**src/rtl/rv32i_pkg.sv**
```systemverilog
//------------------------------------------------------------------------------
// rv32i_pkg : RV32I format, opcode and funct constants shared with the decoder
// Revision  : 1.0
//------------------------------------------------------------------------------
`default_nettype none

package rv32i_pkg;

  typedef enum logic [2:0] {
    FMT_R = 3'd0,
    FMT_I = 3'd1,
    FMT_S = 3'd2,
    FMT_B = 3'd3,
    FMT_U = 3'd4,
    FMT_J = 3'd5
  } fmt_e;

  localparam logic [6:0] OP_OP     = 7'b0110011;
  localparam logic [6:0] OP_IMM    = 7'b0010011;
  localparam logic [6:0] OP_LOAD   = 7'b0000011;
  localparam logic [6:0] OP_STORE  = 7'b0100011;
  localparam logic [6:0] OP_BRANCH = 7'b1100011;
  localparam logic [6:0] OP_JAL    = 7'b1101111;
  localparam logic [6:0] OP_JALR   = 7'b1100111;
  localparam logic [6:0] OP_LUI    = 7'b0110111;
  localparam logic [6:0] OP_AUIPC  = 7'b0010111;

  localparam logic [2:0] F3_ADD_SUB = 3'b000;
  localparam logic [2:0] F3_SLL     = 3'b001;
  localparam logic [2:0] F3_SLT     = 3'b010;
  localparam logic [2:0] F3_SLTU    = 3'b011;
  localparam logic [2:0] F3_XOR     = 3'b100;
  localparam logic [2:0] F3_SRL_SRA = 3'b101;
  localparam logic [2:0] F3_OR      = 3'b110;
  localparam logic [2:0] F3_AND     = 3'b111;

  localparam logic [6:0] F7_BASE = 7'b0000000;
  localparam logic [6:0] F7_ALT  = 7'b0100000;

  // Immediate shifts carry funct7 in the upper bits and a 5-bit shamt.
  function automatic logic is_shift_imm(input logic [6:0] op, input logic [2:0] f3);
    return (op == OP_IMM) && ((f3 == F3_SLL) || (f3 == F3_SRL_SRA));
  endfunction

endpackage

`default_nettype wire

```
**src/rtl/sync_fifo.sv**
```systemverilog
//------------------------------------------------------------------------------
// sync_fifo : single-clock FIFO, power-of-two depth, flush has priority
// Revision  : 1.0
//------------------------------------------------------------------------------
`default_nettype none

module sync_fifo #(
  parameter int WIDTH = 32,
  parameter int DEPTH = 4
) (
  input  logic             clk,
  input  logic             rst,
  input  logic             flush,
  input  logic             push,
  input  logic             pop,
  input  logic [WIDTH-1:0] wdata,
  output logic [WIDTH-1:0] rdata,
  output logic             full,
  output logic             empty
);

  localparam int PTR_W = $clog2(DEPTH);

  logic [WIDTH-1:0] mem [DEPTH];
  logic [PTR_W:0]   wr_ptr;
  logic [PTR_W:0]   rd_ptr;
  logic             do_push;
  logic             do_pop;

  // Extra pointer MSB distinguishes full from empty when the indices match.
  assign empty   = (wr_ptr == rd_ptr);
  assign full    = (wr_ptr[PTR_W] != rd_ptr[PTR_W]) &&
                   (wr_ptr[PTR_W-1:0] == rd_ptr[PTR_W-1:0]);
  assign do_push = push && !full && !flush;
  assign do_pop  = pop && !empty && !flush;
  assign rdata   = mem[rd_ptr[PTR_W-1:0]];

  always_ff @(posedge clk) begin
    if (rst || flush) begin
      wr_ptr <= '0;
      rd_ptr <= '0;
    end else begin
      if (do_push) wr_ptr <= wr_ptr + (PTR_W+1)'(1);
      if (do_pop)  rd_ptr <= rd_ptr + (PTR_W+1)'(1);
    end
  end

  always_ff @(posedge clk) begin
    if (do_push) mem[wr_ptr[PTR_W-1:0]] <= wdata;
  end

endmodule

`default_nettype wire

```
**src/rtl/rv32i_encoder_loader.sv**
```systemverilog
//------------------------------------------------------------------------------
// rv32i_encoder_loader : packs RV32I fields into words and streams them to imem
// Revision             : 1.0
//------------------------------------------------------------------------------
`default_nettype none

module rv32i_encoder_loader
  import rv32i_pkg::*;
#(
  parameter int                DEPTH     = 4,
  parameter int                ADDR_W    = 32,
  parameter logic [ADDR_W-1:0] BASE_ADDR = '0
) (
  input  logic              clk,
  input  logic              rst,
  input  logic              start,
  input  logic              in_valid,
  output logic              in_ready,
  input  logic [2:0]        fmt,
  input  logic [6:0]        opcode,
  input  logic [2:0]        funct3,
  input  logic [6:0]        funct7,
  input  logic [4:0]        rd,
  input  logic [4:0]        rs1,
  input  logic [4:0]        rs2,
  input  logic [31:0]       imm,
  output logic              imem_we,
  input  logic              imem_ready,
  output logic [ADDR_W-1:0] imem_addr,
  output logic [31:0]       imem_wdata,
  output logic [15:0]       words_written,
  output logic              err,
  output logic [7:0]        err_count,
  output logic              busy
);

  logic [31:0]       enc_word;
  logic              reject;
  logic              shift_form;
  logic              fits_i12;
  logic              fits_b13;
  logic              fits_j21;
  logic              fits_shamt;
  logic              accept;
  logic              push;
  logic              pop;
  logic              bad_bundle;
  logic              fifo_full;
  logic              fifo_empty;
  logic [31:0]       fifo_head;
  logic [ADDR_W-1:0] addr;

  // Sign-extension tests: every bit above the field's sign bit must match it.
  assign fits_i12   = (imm[31:11] == '0) || (imm[31:11] == '1);
  assign fits_b13   = (imm[31:12] == '0) || (imm[31:12] == '1);
  assign fits_j21   = (imm[31:20] == '0) || (imm[31:20] == '1);
  assign fits_shamt = (imm[31:5] == '0);
  assign shift_form = is_shift_imm(opcode, funct3);

  always_comb begin
    enc_word = '0;
    reject   = 1'b0;
    case (fmt)
      FMT_R: enc_word = {funct7, rs2, rs1, funct3, rd, opcode};
      FMT_I: begin
        if (shift_form) begin
          enc_word = {funct7, imm[4:0], rs1, funct3, rd, opcode};
          reject   = !fits_shamt;
        end else begin
          enc_word = {imm[11:0], rs1, funct3, rd, opcode};
          reject   = !fits_i12;
        end
      end
      FMT_S: begin
        enc_word = {imm[11:5], rs2, rs1, funct3, imm[4:0], opcode};
        reject   = !fits_i12;
      end
      FMT_B: begin
        enc_word = {imm[12], imm[10:5], rs2, rs1, funct3, imm[4:1], imm[11], opcode};
        reject   = !fits_b13 || imm[0];
      end
      FMT_U: enc_word = {imm[31:12], rd, opcode};
      FMT_J: begin
        enc_word = {imm[20], imm[10:1], imm[11], imm[19:12], rd, opcode};
        reject   = !fits_j21 || imm[0];
      end
      default: reject = 1'b1;
    endcase
  end

  assign in_ready   = !fifo_full;
  assign accept     = in_valid && in_ready && !start;
  assign push       = accept && !reject;
  assign bad_bundle = accept && reject;
  assign imem_we    = !fifo_empty;
  assign pop        = imem_we && imem_ready && !start;
  assign busy       = !fifo_empty;
  assign imem_addr  = addr;
  assign imem_wdata = fifo_empty ? 32'h0 : fifo_head;

  sync_fifo #(
    .WIDTH (32),
    .DEPTH (DEPTH)
  ) u_fifo (
    .clk   (clk),
    .rst   (rst),
    .flush (start),
    .push  (push),
    .pop   (pop),
    .wdata (enc_word),
    .rdata (fifo_head),
    .full  (fifo_full),
    .empty (fifo_empty)
  );

  always_ff @(posedge clk) begin
    if (rst || start) begin
      addr          <= BASE_ADDR;
      words_written <= '0;
      err           <= 1'b0;
      err_count     <= '0;
    end else begin
      if (pop) begin
        addr          <= addr + ADDR_W'(4);
        words_written <= words_written + 16'd1;
      end
      if (bad_bundle) begin
        err <= 1'b1;
        if (err_count != 8'hFF) err_count <= err_count + 8'd1;
      end
    end
  end

endmodule

`default_nettype wire

```
**config.mk**
```make
export PLATFORM = asap7
export DESIGN_NAME = rv32i_encoder_loader
export DESIGN_NICKNAME = d
export VERILOG_FILES = /design/src/rtl/rv32i_pkg.sv /design/src/rtl/sync_fifo.sv /design/src/rtl/rv32i_encoder_loader.sv
export SDC_FILE = /design/constraint.sdc
export NUM_CORES = 1
export LEC_CHECK = 0
export BUFFER_PORTS_ARGS = -buffer_cell BUFx3_ASAP7_75t_R
export CAP_MARGIN = 0
export CORE_UTILIZATION = 50
export CORNER = BC
export DETAILED_ROUTE_END_ITERATION = 7
export PLACE_DENSITY = 0.76
export SYNTH_ARGS = -nofsm -noshare
export SYNTH_HDL_FRONTEND = slang
export SYNTH_SLANG_ARGS = --single-unit
```
**constraint.sdc**
```tcl
# times in ps, capacitances in fF
create_clock -name clk -period 250 [get_ports clk]
set_clock_uncertainty 5 [all_clocks]
set_input_delay 12.5 -clock clk [delete_from_list [all_inputs] [get_ports clk]]
set_output_delay 12.5 -clock clk [all_outputs]
set_load 1 [all_outputs]
```
**asap7_excerpts/config.mk**
```make
# Excerpt of asap7/config.mk
# The design's config.mk overrides what is set with ?=.
export DONT_USE_CELLS          = *x1p*_ASAP7* *xp*_ASAP7*
export DONT_USE_CELLS          += SDF* ICG*
export PLACE_DENSITY ?= 0.60
export MIN_ROUTING_LAYER       ?= M2
export MIN_CLK_ROUTING_LAYER   ?= M4
export MAX_ROUTING_LAYER       ?= M7
```
**asap7_excerpts/tech.lef**
```lef
# Excerpt of asap7/lef/asap7_tech_1x_201209.lef
LAYER M1
  TYPE ROUTING ;
  DIRECTION VERTICAL ;
  PITCH 0.036 ;
  WIDTH 0.018 ;
END M1
LAYER M2
  TYPE ROUTING ;
  DIRECTION HORIZONTAL ;
  WIDTH 0.018 ;
  PITCH 0.045 0.036 ;
END M2
LAYER M3
  TYPE ROUTING ;
  DIRECTION VERTICAL ;
  PITCH 0.036 ;
  WIDTH 0.018 ;
END M3
LAYER M4
  TYPE ROUTING ;
  DIRECTION HORIZONTAL ;
  PITCH 0.048 ;
  WIDTH 0.024 ;
END M4
LAYER M5
  TYPE ROUTING ;
  DIRECTION VERTICAL ;
  PITCH 0.048 ;
  WIDTH 0.024 ;
END M5
LAYER M6
  TYPE ROUTING ;
  DIRECTION HORIZONTAL ;
  PITCH 0.064 ;
  WIDTH 0.032 ;
END M6
LAYER M7
  TYPE ROUTING ;
  DIRECTION VERTICAL ;
  PITCH 0.064 ;
  WIDTH 0.032 ;
  TYPE ROUTING ;
  DIRECTION VERTICAL ;
END M7
# Excerpt of asap7/lef/asap7sc7p5t_28_R_1x_220121a.lef
SITE asap7sc7p5t
  CLASS CORE ;
  SIZE 0.054 BY 0.270 ;
END asap7sc7p5t
```
**asap7_excerpts/setRC.tcl**
```tcl
# Excerpt of asap7/setRC.tcl
# Resistance in kohm and capacitance in fF, per um of wire. Final timing uses extracted values instead.
set_layer_rc -layer M2 -resistance 4.62311E-02 -capacitance 1.84542E-01
set_layer_rc -layer M3 -resistance 3.63251E-02 -capacitance 1.53955E-01
set_layer_rc -layer M4 -resistance 2.03083E-02 -capacitance 1.89434E-01
set_layer_rc -layer M5 -resistance 1.93005E-02 -capacitance 1.71593E-01
set_layer_rc -layer M6 -resistance 1.18619E-02 -capacitance 1.76146E-01
set_layer_rc -layer M7 -resistance 1.25311E-02 -capacitance 1.47030E-01
set_wire_rc -signal -resistance 3.23151E-02 -capacitance 1.73323E-01
set_wire_rc -clock -resistance 5.13971E-02 -capacitance 1.44549E-01
```
**asap7_excerpts/cells.lib**
```liberty
/* Excerpt of the cell library that the flow read, with its values unchanged. Cells: for some kinds
   of gate, the type with the most total area after synthesis of the first run. Some cells of the
   worst setup path after layout of the first run are included. Some of that path's arcs have their
   delay table, in full. The other tables are samples, cut to their first index points. Units and
   nominal conditions, the same in each file, are given once. Everything else is left out. */
/* asap7/lib/NLDM/asap7sc7p5t_INVBUF_RVT_FF_nldm_220122.lib.gz */
library (asap7sc7p5t_INVBUF_RVT_FF_nldm_211120) {
  delay_model : table_lookup;
  capacitive_load_unit (1,ff);
  leakage_power_unit : "1pW";
  time_unit : "1ps";
  voltage_unit : "1V";
  input_threshold_pct_fall : 50;
  input_threshold_pct_rise : 50;
  nom_temperature : 0;
  nom_voltage : 0.77;
  output_threshold_pct_fall : 50;
  output_threshold_pct_rise : 50;
  slew_lower_threshold_pct_fall : 10;
  slew_lower_threshold_pct_rise : 10;
  slew_upper_threshold_pct_fall : 90;
  slew_upper_threshold_pct_rise : 90;
  operating_conditions (PVT_0P77V_0C) {
    process : 1;
    temperature : 0;
    voltage : 0.77;
  }
  lu_table_template (delay_template_7x7_x1) {
    variable_1 : input_net_transition;
    variable_2 : total_output_net_capacitance;
  }
  cell (BUFx4f_ASAP7_75t_R) {
    area : 0.11664;
    pin (Y) {
      direction : output;
      function : "A";
      timing () {
        related_pin : "A";
        timing_sense : positive_unate;
        timing_type : combinational;
        cell_fall (delay_template_7x7_x1) {
          index_1 ("5, 10, 20, 40, 80, 160, 320");
          index_2 ("2.88, 5.76, 11.52, 23.04, 46.08, 92.16, 184.32");
          values ( \
            "12.8191, 15.0062, 18.7808, 25.7411, 39.3084, 66.2967, 120.204", \
            "14.5053, 16.6978, 20.4654, 27.4395, 41.0018, 67.9863, 121.897", \
            "17.5658, 19.7144, 23.497, 30.4303, 44.0261, 70.997, 124.906", \
            "22.1217, 24.4244, 28.3201, 35.3996, 48.9658, 75.9369, 129.852", \
            "28.497, 30.9928, 35.071, 42.2038, 55.8164, 82.6524, 136.587", \
            "37.385, 40.1285, 44.4614, 51.7337, 65.3104, 92.2917, 146.166", \
            "50.1911, 53.2921, 58.1079, 65.806, 79.5884, 106.472, 160.174" \
          );
        }
      }
    }
    pin (A) {
      direction : input;
      capacitance : 1.08995;
    }
  }
  cell (INVx1_ASAP7_75t_R) {
    area : 0.04374;
    leakage_power () {
      value : 32.6162;
    }
    pin (Y) {
      direction : output;
      function : "!A";
    }
    pin (A) {
      direction : input;
      capacitance : 0.683716;
    }
  }
}
/* asap7/lib/NLDM/asap7sc7p5t_OA_RVT_FF_nldm_211120.lib.gz */
library (asap7sc7p5t_OA_RVT_FF_nldm_211120) {
  cell (OA21x2_ASAP7_75t_R) {
    area : 0.10206;
    leakage_power () {
      value : 118.393;
    }
    pin (Y) {
      direction : output;
      function : "(A1 * B) + (A2 * B)";
    }
    pin (A1) {
      direction : input;
      capacitance : 0.618357;
    }
    pin (A2) {
      direction : input;
      capacitance : 0.64849;
    }
    pin (B) {
      direction : input;
      capacitance : 0.636321;
    }
  }
}
/* asap7/lib/NLDM/asap7sc7p5t_SIMPLE_RVT_FF_nldm_211120.lib.gz */
library (asap7sc7p5t_SIMPLE_RVT_FF_nldm_250407) {
  lu_table_template (delay_template_7x7) {
    variable_1 : input_net_transition;
    variable_2 : total_output_net_capacitance;
  }
  cell (AND3x2_ASAP7_75t_R) {
    area : 0.10206;
    pin (Y) {
      direction : output;
      function : "(A * B * C)";
      timing () {
        related_pin : "A";
        timing_sense : positive_unate;
        timing_type : combinational;
        cell_rise (delay_template_7x7) {
          index_1 ("5, 10, 20, 40, 80, 160, 320");
          index_2 ("1.44, 2.88, 5.76, 11.52, 23.04, 46.08, 92.16");
          values ( \
            "19.7908, 22.7188, 27.5813, 36.007, 51.625, 82.1707, 143.01", \
            "21.0839, 24.0122, 28.8687, 37.2853, 52.9175, 83.4654, 144.317", \
            "23.8646, 26.776, 31.6239, 40.0569, 55.6743, 86.2347, 147.083", \
            "28.2914, 31.2559, 36.2005, 44.7001, 60.3662, 90.9164, 151.755", \
            "34.4359, 37.4083, 42.3086, 50.8737, 66.7762, 97.4245, 158.276", \
            "42.8951, 46.0487, 51.075, 59.6349, 75.3844, 106.149, 167.247", \
            "54.5027, 57.9922, 63.3499, 72.1495, 87.9087, 118.352, 179.421" \
          );
        }
      }
    }
    pin (A) {
      direction : input;
      capacitance : 0.654126;
    }
    pin (B) {
      direction : input;
      capacitance : 0.612335;
    }
    pin (C) {
      direction : input;
      capacitance : 0.645518;
    }
  }
  cell (NAND2x1_ASAP7_75t_R) {
    area : 0.08748;
    cell_leakage_power : 73.0228;
    leakage_power () {
      value : 73.0228;
    }
    pin (Y) {
      direction : output;
      function : "(!A) + (!B)";
    }
    pin (A) {
      direction : input;
      capacitance : 1.07898;
    }
    pin (B) {
      direction : input;
      capacitance : 1.08055;
    }
  }
}
/* asap7/lib/NLDM/asap7sc7p5t_SEQ_RVT_FF_nldm_220123.lib */
library (asap7sc7p5t_SEQ_RVT_FF_nldm_220123) {
  power_lut_template (passive_power_template_7x1) {
    variable_1 : input_transition_time;
  }
  cell (DFFHQNx1_ASAP7_75t_R) {
    area : 0.2916;
    leakage_power () {
      value : 150.698;
    }
    pin (QN) {
      direction : output;
      function : "IQN";
    }
    pin (CLK) {
      direction : input;
      capacitance : 0.52201;
      internal_power () {
        when : "(!D * !QN)";
        fall_power (passive_power_template_7x1) {
          index_1 ("5, 10");
          values ( \
            "0.729938, 0.724046" \
          );
        }
      }
    }
    pin (D) {
      direction : input;
      capacitance : 0.62135;
    }
    ff (IQN,IQNN) {
      clocked_on : "CLK";
      next_state : "!D";
    }
  }
}
```
# Cells and area after synthesis of the first run, for the excerpt's cell types
# synth_cell_usage
lib_cell	n	area_um2
DFFHQNx1	191	55.696
NAND2x1	219	19.158
OA21x2	162	16.534
INVx1	132	5.774
AND3x2	1	0.102
types not in the excerpt (27)	405	42.122
all cells	1110	139.385

# Cell delays on the worst setup path of the routed design of the first run
# Loads are pin plus wire capacitance. Wire resistance can move a delay away from a plain table lookup.
# layout_launch
kind	flip-flop to output port
launch_clock_arrival_ps	65.7
# layout_path_arcs
lib_cell	arc	edge_in_out	input_wire_delay_ps	input_slew_ps	fanout	load_cap_fF	cell_delay_ps	out_arrival_ps
DFFHQNx1	CLK -> QN	rise -> rise	0.0	16.2	2	1.81	41.6	107.3
XNOR2x2	B -> Y	rise -> rise	0.1	19.7	2	2.35	25.6	133.1
AND3x2	A -> Y	rise -> rise	0.3	11.8	2	2.47	23.6	156.9
BUFx6f	A -> Y	rise -> rise	0.3	13.6	3	3.15	13.7	171.0
BUFx6f	A -> Y	rise -> rise	0.4	6.8	2	6.16	13.3	184.7
INVx8	A -> Y	rise -> fall	0.8	10.1	9	15.24	6.0	191.5
BUFx4f	A -> Y	fall -> fall	6.7	24.9	4	4.34	19.6	217.7
OA21x2	B -> Y	fall -> fall	0.2	9.8	1	1.44	14.0	231.9
BUFx3	A -> Y	fall -> fall	0.2	8.1	1	1.16	12.8	244.9
# layout_capture
arrival_time_ps	245.0
t_required_ps	232.5
slack_ps	-12.5

==> flow_summary.ini, run 1 <==
[clock_network]
insertion_delay_ps = 66
h-tree-depth = 4
clk_pin_slew_ps = 17
cts_made_buffers = 17
clock_path_buffers = 2
cts_tree = built
clock-sinks = 191
cts_root_buf = BUFx4

[yosys]
synth_warnings = 1
synth_cell_type_count = 32
synth_compound_area_share_pct = 24.7
synthXorXnorAreaFrac_pct = 2.54
yosys.area_share.simple_pct = 24.8
syn_inst = 1110
synth_comb_area_leader = simple AND/OR/NAND/NOR gates
syn_avg_cell_area_um2 = 0.126
synth-seq-cells = 191
seq_area_frac_synth_pct = 40.0
ys.flop_type = DFFHQNx1
yosys.area_share.adder_pct = 0.0941
syn_area_um2 = 139
synthArstFlopShare_pct = 0

[setup_path]
crit_chain = XNOR2x2, AND3x2, BUFx6f, BUFx6f, INVx8, BUFx4f, OA21x2, BUFx3
cp_max_fo = 9
slowest_delay_ps = 42
crit_top_cell = BUFx6f
critPathKind = reg -> out
crit_slowest_cell = DFFHQNx1
cp-end-kind = output pin
cp.arrival_ps = 245
start_kind = register
crit_required_ps = 233
path_buf_inv = 5
path_delay_family = buffers and inverters

[pwr]
ir_drop_uv = 7520
swShare_pct = 27.5
power_frac_comb_pct = 16.9
clkPwrFrac_pct = 36.5
p_sw_mw = 0.796
intPower_mw = 2.10
power_density_mw_per_mm2 = 15900
pwr-share-seq_pct = 46.6
leakagePower_nw = 135

[final_layout]
most-common-layout-cells = BUFx3, NAND2x1, DFFHQNx1
fill_cells = 1329
syn2layout_area_growth_pct = 30.2
multiInputGateArea_um2 = 73.1
diodes = 0
nets = 1541
final_common_cell = BUFx3
drive_gt1_share_pct = 51.0
regArea_um2 = 55.7
utilization_pct = 66.2

[timing]
fin_crit_sh_pct = 105
setup_slack_ps = -12.5
rsz0062_at_grt = yes
setup_viol = 57
slew_headroom_pct = 75.0
max_freq_mhz = 3810
period_minus_slack_ps = 263
worstMarginPinSlew_ps = 79.9
finalSetupTns_ps = -385
slew_violations = 0
hold_violations = 0

[drt]
drt-pass1-iter-count = 4
drtIter0Drc = 287
wirelength_mm = 3.25
vias_per_cell = 7.06
drtAntennaViolNets = 0
vias = 11327
drc = 0
routedWlPerCell_um = 2.03

[floorplan]
dieArea_um2 = 350
die_y_um = 18.7
std_cell_rows = 61
initial_utilization_pct = 50.9
die_w_um = 18.7
io_pins = 164
core_um2 = 274

[place]
routabilityCongestion = 0.565
port_buffers = 161
hpwlAfterDp_mm = 2.15

[global_routing]
grt_overflow_total = 0
grt_util_all_layers_pct = 10.9
grt_pass1_wl_mm = 4.94
grt_max_degree = 57
grt_pass1_vias = 10194

[run]
maxCapViolCount = 0

[run_status]
status = complete, but fails checks
violations = negative setup slack

[worst_hold_path]
hold_path.class = in -> reg
==> power groups by stage <==
stage | sequential [mW] | combinational (mW) | clock [mW]
6_report | 1.35 | 0.488 | 1.06
5_1_grt | 1.35 | 0.506 | 1.09
4_1_cts | 1.35 | 0.482 | 1.06
3_5_place_dp | 1.39 | 0.420 | 0
3_3_place_gp | 1.39 | 0.418 | 0
2_1_floorplan | 1.39 | 0.348 | 0
==> cells by family after synthesis <==
family	after synthesis
and+or+nand+nor	385
other	1
DFF	191
AOI/OAI and AO/OA	308
buffers and inverters	202
xor gates and xnor gates	22
adders and majority gates	1
==> Yosys cell counts (2+ instances only) <==
cell        n  area (um2)
NAND2x1   219        19.2
DFFHQNx1  191        55.7
OA21x2    162        16.5
INVx1     132        5.77
BUFx2      69        5.03
OA211x2    67        7.81
AND3x1     43        3.76
AND2x2     33        2.89
OR3x1      32        2.80
AO22x1     19        2.49
OAI21x1    19        2.22
OR4x1      17        1.74
XNOR2x2    17        2.73
AO21x1     16        1.40
OR2x2      12        1.05
AND4x1      8       0.816
OR5x1       8       0.933
AO222x2     7        1.22
AOI21x1     6       0.700
NOR2x1      6       0.525
AO211x2     5        1.17
AO32x1      4       0.467
XOR2x2      4       0.642
AND5x1      3       0.350
NAND3x1     3       0.481
OAI22x1     2       0.292
==> final timing paths <==
path / from / endpoint / slack, ps / cells past startpoint
setup reg to reg: u_fifo.wr_ptr[1]$_SDFFE_PP0P_ / u_fifo.mem[2][25]$_DFFE_PP_ / -10 / 10
hold / removal: imm[3] / u_fifo.mem[1][10]$_DFFE_PP_ / 2 / 5
hold reg to reg: u_fifo.mem[2][1]$_DFFE_PP_ / u_fifo.mem[2][1]$_DFFE_PP_ / 40 / 2
setup / recovery: u_fifo.rd_ptr[0]$_SDFFE_PP0P_ / imem_wdata[23] / -13 / 8
==> per-stage QoR <==
stage / cell area, um2 / setup WS, ps / hold slack [ps] / instances / power [mW]
6_report: 181 / -12.5 / 1.51 / 1604 / 2.89
2_1_floorplan: 140 / -28.1 / 28.6 / 1111 / 1.73
4_1_cts: 179 / -9.55 / 0.0926 / 1583 / 2.89
3_3_place_gp: 159 / -5.10 / 31.3 / 1394 / 1.81
5_1_grt: 181 / -18.0 / -0.373 / 1604 / 2.95
3_5_place_dp: 159 / -7.42 / 32.6 / 1394 / 1.81
==> layer usage <==
metal	GRT usage, %	up-vias	wire length [um]
M4	3.62	105	401
M3	21.3	727	1550
M6	0	0	0
M7	0	-	0
M2	25.7	6043	1210
M5	2.62	2	91
M1	-	4450	-
==> sequential cells by signal, summed over array words and instances (netlist names), named ones only <==
register	flops
u_fifo.mem	128
imem_addr	30
words_written	16
err_count	8
u_fifo.rd_ptr	3
u_fifo.wr_ptr	3
err	1
==> what timing repair did <==
action | CTS | global route
gates cloned | 2 | 7
hold buffers | 151 | 2
setup endpoints to repair | 37 | 72
endpoints found under the hold margin | 146 | 5
resized for setup | 19 | 21
pin swaps | 6 | 11
setup buffers | 4 | 12
==> area by class of cell <==
| class | count | area share [%] |
|---|---|---|
| Timing Repair Buffer | 408 | 19.7 |
| Multi-Input combinational cell | 717 | 40.3 |
| Clock buffer | 18 | 2.10 |
| Tap cell | 122 | 1.96 |
| Tie cell | 2 | 0.0482 |
| Inverter | 132 | 3.25 |
| Sequential cell | 191 | 30.7 |
| Clock inverter | 14 | 2.00 |
==> tightest hold or removal path: stages <==
cell	delay, ps
BUFx2	11
BUFx3	13
AO22x1	15
BUFx2	16
OA21x2	17
Note: power is estimated with default switching activity, not from simulation.
==> run 2: changes to the inputs <==
--- a/config.mk
+++ b/config.mk
@@ -11,6 +11,7 @@
 export CORNER = BC
 export DETAILED_ROUTE_END_ITERATION = 7
 export PLACE_DENSITY = 0.76
+export SKIP_LAST_GASP = 1
 export SYNTH_ARGS = -nofsm -noshare
 export SYNTH_HDL_FRONTEND = slang
 export SYNTH_SLANG_ARGS = --single-unit
==> flow_summary.ini, run 2 (same netlist as run 1, synthesis figures left out) <==
[run_status]
status = complete, but fails checks
violations = negative setup slack

[timing]
period_minus_slack_ps = 264
setup_viol = 63
worstMarginPinSlew_ps = 86.7
setup_slack_ps = -14.0
hold_violations = 0
fin_crit_sh_pct = 106
rsz0062_at_grt = yes
slew_violations = 0
hold_slack_ps = 1.61
slew_headroom_pct = 72.9
max_freq_mhz = 3790

[final_layout]
largest_register_ffs = 128
diodes = 0
nets = 1541
regArea_um2 = 55.7
syn2layout_area_growth_pct = 30.1
most-common-layout-cells = BUFx3, NAND2x1, DFFHQNx1
fill_cells = 1326
drive_gt1_share_pct = 51.0
utilization_pct = 66.2
final_common_cell = BUFx3
multiInputGateArea_um2 = 73.1

[setup_path]
start_kind = register
crit_required_ps = 233
slowest_delay_ps = 42
cp-end-kind = output pin
crit_slowest_cell = DFFHQNx1
cp_max_fo = 9
critPathKind = reg -> out
crit_top_cell = BUFx6f
cp.arrival_ps = 246
crit_chain = XNOR2x2, AND3x2, BUFx6f, BUFx6f, INVx8, BUFx12f, OA21x2, BUFx3

[drt]
drc = 0
wl_m4_um = 386
vias = 11310
routedWlPerCell_um = 2.02
dr_wl_m3_mm = 1.54
vias_per_cell = 7.05
wirelength_m2_mm = 1.23
drtIter0Drc = 303
drt-pass1-iter-count = 4
drtAntennaViolNets = 0
wirelength_mm = 3.24

[clock_network]
clk_pin_slew_ps = 17
cts_root_buf = BUFx4
clock-sinks = 191
cts_tree = built
clock_path_buffers = 2
insertion_delay_ps = 67
cts_made_buffers = 17
h-tree-depth = 4

[pwr]
p_sw_mw = 0.797
intPower_mw = 2.09
power_density_mw_per_mm2 = 15900
power_frac_comb_pct = 16.9
clkPwrFrac_pct = 36.5
ir_drop_uv = 7530
swShare_pct = 27.6
pwr-share-seq_pct = 46.6
leakagePower_nw = 135
power_mw = 2.89

[worst_hold_path]
hold_path.class = in -> reg

[floorplan]
initial_utilization_pct = 50.9
die_w_um = 18.7
die_y_um = 18.7
std_cell_rows = 61
io_pins = 164
core_um2 = 274
dieArea_um2 = 350

[place]
hpwlAfterDp_mm = 2.15
routabilityCongestion = 0.565
port_buffers = 161

[global_routing]
grt_pass1_wl_mm = 4.94
grt_overflow_total = 0
grt_pass1_vias = 10194
grt_max_degree = 57
grt_util_all_layers_pct = 10.9

[run]
maxCapViolCount = 0
## run 2: changes by cell type in the layout (fill, tap and decap cells not counted)
cell / change
BUFx4f: -1
BUFx3: +2
BUFx6f: -1
## run 2: path summary, 6_finish.rpt
| path | startpoint | to | slack (ps) | cells past startpoint |
|---|---|---|---|---|
| setup reg to reg | u_fifo.wr_ptr[1]$_SDFFE_PP0P_ | u_fifo.mem[2][25]$_DFFE_PP_ | -8 | 10 |
| hold reg to reg | u_fifo.mem[2][1]$_DFFE_PP_ | u_fifo.mem[2][1]$_DFFE_PP_ | 40 | 2 |
| setup / recovery | u_fifo.rd_ptr[0]$_SDFFE_PP0P_ | imem_wdata[31] | -14 | 8 |
| hold / removal | imm[3] | u_fifo.mem[1][10]$_DFFE_PP_ | 2 | 5 |
## run 2: area by class of cell
type | count | share of cell area (%)
Multi-Input combinational cell | 717 | 40.3
Sequential cell | 191 | 30.7
Inverter | 132 | 3.25
Tap cell | 122 | 1.96
Clock inverter | 14 | 2.00
Tie cell | 2 | 0.0482
Timing Repair Buffer | 408 | 19.6
Clock buffer | 18 | 2.10
## run 2: worst max-delay path, delay by kind of cell (launching register included)
kind / cells / cell delay [ps]
xor gates and xnor gates: 1 / 26
DFF: 1 / 42
buffers and inverters: 5 / 65
and+or+nand+nor: 1 / 24
AOI/OAI and AO/OA: 1 / 13
## run 2: metal layers
layer / part of all wire [%] / vias to the layer above / GRT usage, %
M1: - / 4450 / -
M2: 38 / 6009 / 25.7
M3: 47 / 734 / 21.3
M4: 12 / 115 / 3.62
M5: 2.8 / 2 / 2.62
M6: 0 / 0 / 0
M7: 0 / - / 0
## run 2: per-stage QoR
stage	instance area [um2]	std cells	worst slack [ps]	TNS (ps)
after floorplan	140	1111	-28.1	-90.2
after global placement	159	1394	-5.10	-8.09
after detailed placement	159	1394	-7.42	-16.9
after CTS	179	1583	-9.55	-233
after global routing	181	1604	-18.0	-859
final	181	1604	-14.0	-416
## run 2: power by group through the flow
stage	Clock [mW]	Sequential [mW]	Combinational [mW]
6_report	1.06	1.35	0.487
5_1_grt	1.09	1.35	0.506
4_1_cts	1.06	1.35	0.482
3_5_place_dp	0	1.39	0.420
3_3_place_gp	0	1.39	0.418
2_1_floorplan	0	1.39	0.348
## run 2: repair_timing
| action | in CTS | in global routing |
|---|---|---|
| setup endpoints to repair | 37 | 72 |
| gates cloned | 2 | 7 |
| pin swaps | 4 | 11 |
| hold buffers | 151 | 2 |
| hold endpoints to repair | 146 | 5 |
| gates resized for setup | 19 | 18 |
| setup buffers | 4 | 12 |
==> run 3: changes to the inputs <==
--- a/config.mk
+++ b/config.mk
@@ -7,10 +7,11 @@
 export LEC_CHECK = 0
 export BUFFER_PORTS_ARGS = -buffer_cell BUFx3_ASAP7_75t_R
 export CAP_MARGIN = 0
-export CORE_UTILIZATION = 50
+export CORE_UTILIZATION = 52
 export CORNER = BC
 export DETAILED_ROUTE_END_ITERATION = 7
-export PLACE_DENSITY = 0.76
+export MAX_ROUTING_LAYER = M5
+export PLACE_DENSITY = 0.78
 export SKIP_LAST_GASP = 1
 export SYNTH_ARGS = -nofsm -noshare
 export SYNTH_HDL_FRONTEND = slang
==> flow_summary.ini, run 3 (same netlist as run 1, synthesis figures left out) <==
[pwr]
swShare_pct = 25.2
leakagePower_nw = 131
p_sw_mw = 0.718
pwr-share-seq_pct = 47.3
intPower_mw = 2.13
ir_drop_uv = 12300
power_density_mw_per_mm2 = 16100
clkPwrFrac_pct = 35.7
power_frac_comb_pct = 16.9

[place]
dp_cells = 1389
port_buffers = 161
routabilityCongestion = 0.617
postPlaceCellArea_um2 = 159
hpwlAfterDp_mm = 2.12

[worst_hold_path]
hold_path.class = in -> reg

[final_layout]
most-common-layout-cells = NAND2x1, BUFx3, DFFHQNx1
largest_register_ffs = 128
diodes = 0
drive_gt1_share_pct = 50.2
instances_no_fill = 1573
fin_area_um2 = 177
nets = 1512
final_common_cell = NAND2x1
syn2layout_area_growth_pct = 27.1

[setup_path]
crit_chain = OR4x1, OR4x1, OR5x1, OR5x1, OR5x1, OAI21x1, AND3x2
crit_required_ps = 300
cp_max_fo = 4
cp-end-kind = register
crit_top_cell = OR5x1
cp.arrival_ps = 307
slowest_delay_ps = 41
start_kind = register
crit_slowest_cell = OR5x1
critPathKind = reg -> reg

[drt]
drc = 0
wirelength_mm = 3.16
vias_per_cell = 6.96
drt-pass1-iter-count = 4
vias = 10943
routedWlPerCell_um = 2.01
drtAntennaViolNets = 0
drtIter0Drc = 178

[global_routing]
grt_pass1_wl_mm = 4.94
grt_overflow_total = 0
grt_pass1_vias = 10109
grt_util_all_layers_pct = 14.5
grt_max_degree = 34

[timing]
setup_viol = 15
slew_violations = 0
slew_headroom_pct = 72.5
max_freq_mhz = 3900
hold_violations = 0
setup_slack_ps = -6.68
rsz0062_at_grt = yes
fin_crit_sh_pct = 103
worstMarginPinSlew_ps = 88.1
period_minus_slack_ps = 257

[floorplan]
io_pins = 164
die_y_um = 18.4
std_cell_rows = 60
core_um2 = 264
die_w_um = 18.4
initial_utilization_pct = 52.8
dieArea_um2 = 338

[clock_network]
clock_path_buffers = 2
clk_pin_slew_ps = 15
cts_root_buf = BUFx4
cts_tree = built
h-tree-depth = 4
insertion_delay_ps = 63
cts_made_buffers = 17
clock-sinks = 191

[run]
maxCapViolCount = 0

[run_status]
violations = negative setup slack
status = complete, but fails checks
-- run 3: changes by cell type in the layout (fill, tap and decap cells not counted), sizes merged --
cell	before	now
BUF	426	403
INV	138	140
AO211	6	5
CKINVDC	8	1
-- run 3: path summary, 6_finish.rpt --
check        slack, ps                          end  depth (start not counted)                   startpoint
min reg2reg         40  u_fifo.mem[3][18]$_DFFE_PP_                          2  u_fifo.mem[3][18]$_DFFE_PP_
min                  1  u_fifo.mem[3][13]$_DFFE_PP_                          5                    funct3[1]
max reg2reg         -7   imem_addr[31]$_SDFFE_PP0P_                          7    imem_addr[7]$_SDFFE_PP0P_
max                 -7   imem_addr[31]$_SDFFE_PP0P_                          7    imem_addr[7]$_SDFFE_PP0P_
-- run 3: power by group through the flow --
stage,clock [mW],sequential (mW),combinational [mW]
final,1.02,1.35,0.483
after detailed placement,0,1.39,0.421
after floorplan,0,1.39,0.348
after CTS,1.02,1.35,0.477
after global routing,1.06,1.35,0.503
after global placement,0,1.39,0.418
-- run 3: metal layers --
layer | track usage [%] | routed length [um] | vias up | part of all wire, %
M7 | - | 0 | - | 0
M6 | - | 0 | 0 | 0
M5 | 2.81 | 96 | 0 | 3.0
M4 | 3.37 | 374 | 98 | 12
M3 | 21.9 | 1510 | 675 | 48
M2 | 26.3 | 1180 | 5784 | 37
M1 | - | - | 4386 | -
-- run 3: cell type report --
cell class	instances	area, um2
Sequential cell	191	55.7
Clock inverter	9	1.27
Inverter	132	5.85
Tie cell	2	0.0875
Fill cell	1350	87.1
Clock buffer	23	4.58
Timing Repair Buffer	380	33.0
Tap cell	120	3.50
Multi-Input combinational cell	716	73.1
-- run 3: worst max-delay path: cells and delay by family, from the launching register on --
| kind | cells | cell delay (ps) |
|---|---|---|
| DFF | 1 | 39 |
| and+or+nand+nor | 6 | 191 |
| AOI/OAI and AO/OA | 1 | 12 |
-- run 3: timing repair --
item / in CTS / in global routing
setup buffers: 7 / 4
gates cloned: 1 / 2
setup endpoints to repair: 36 / 50
hold endpoints to repair: 147 / 5
hold buffers: 135 / 3
pin swaps: 3 / 3
gates resized for setup: 10 / 12
-- run 3: stage by stage --
step                      setup TNS (ps)  total power [mW]  worst slack (ps)  hold WS, ps  utilization [%]
after CTS                          -10.8              2.85             -5.10       0.0189             66.5
after floorplan                    -90.2              1.73             -28.1         28.6                -
after global routing                -159              2.91             -11.9        0.243             67.0
after global placement             -13.5              1.81             -6.71         31.5             60.1
after detailed placement           -21.0              1.81             -7.79         31.6             60.1
final                              -26.8              2.85             -6.68         1.29             67.0
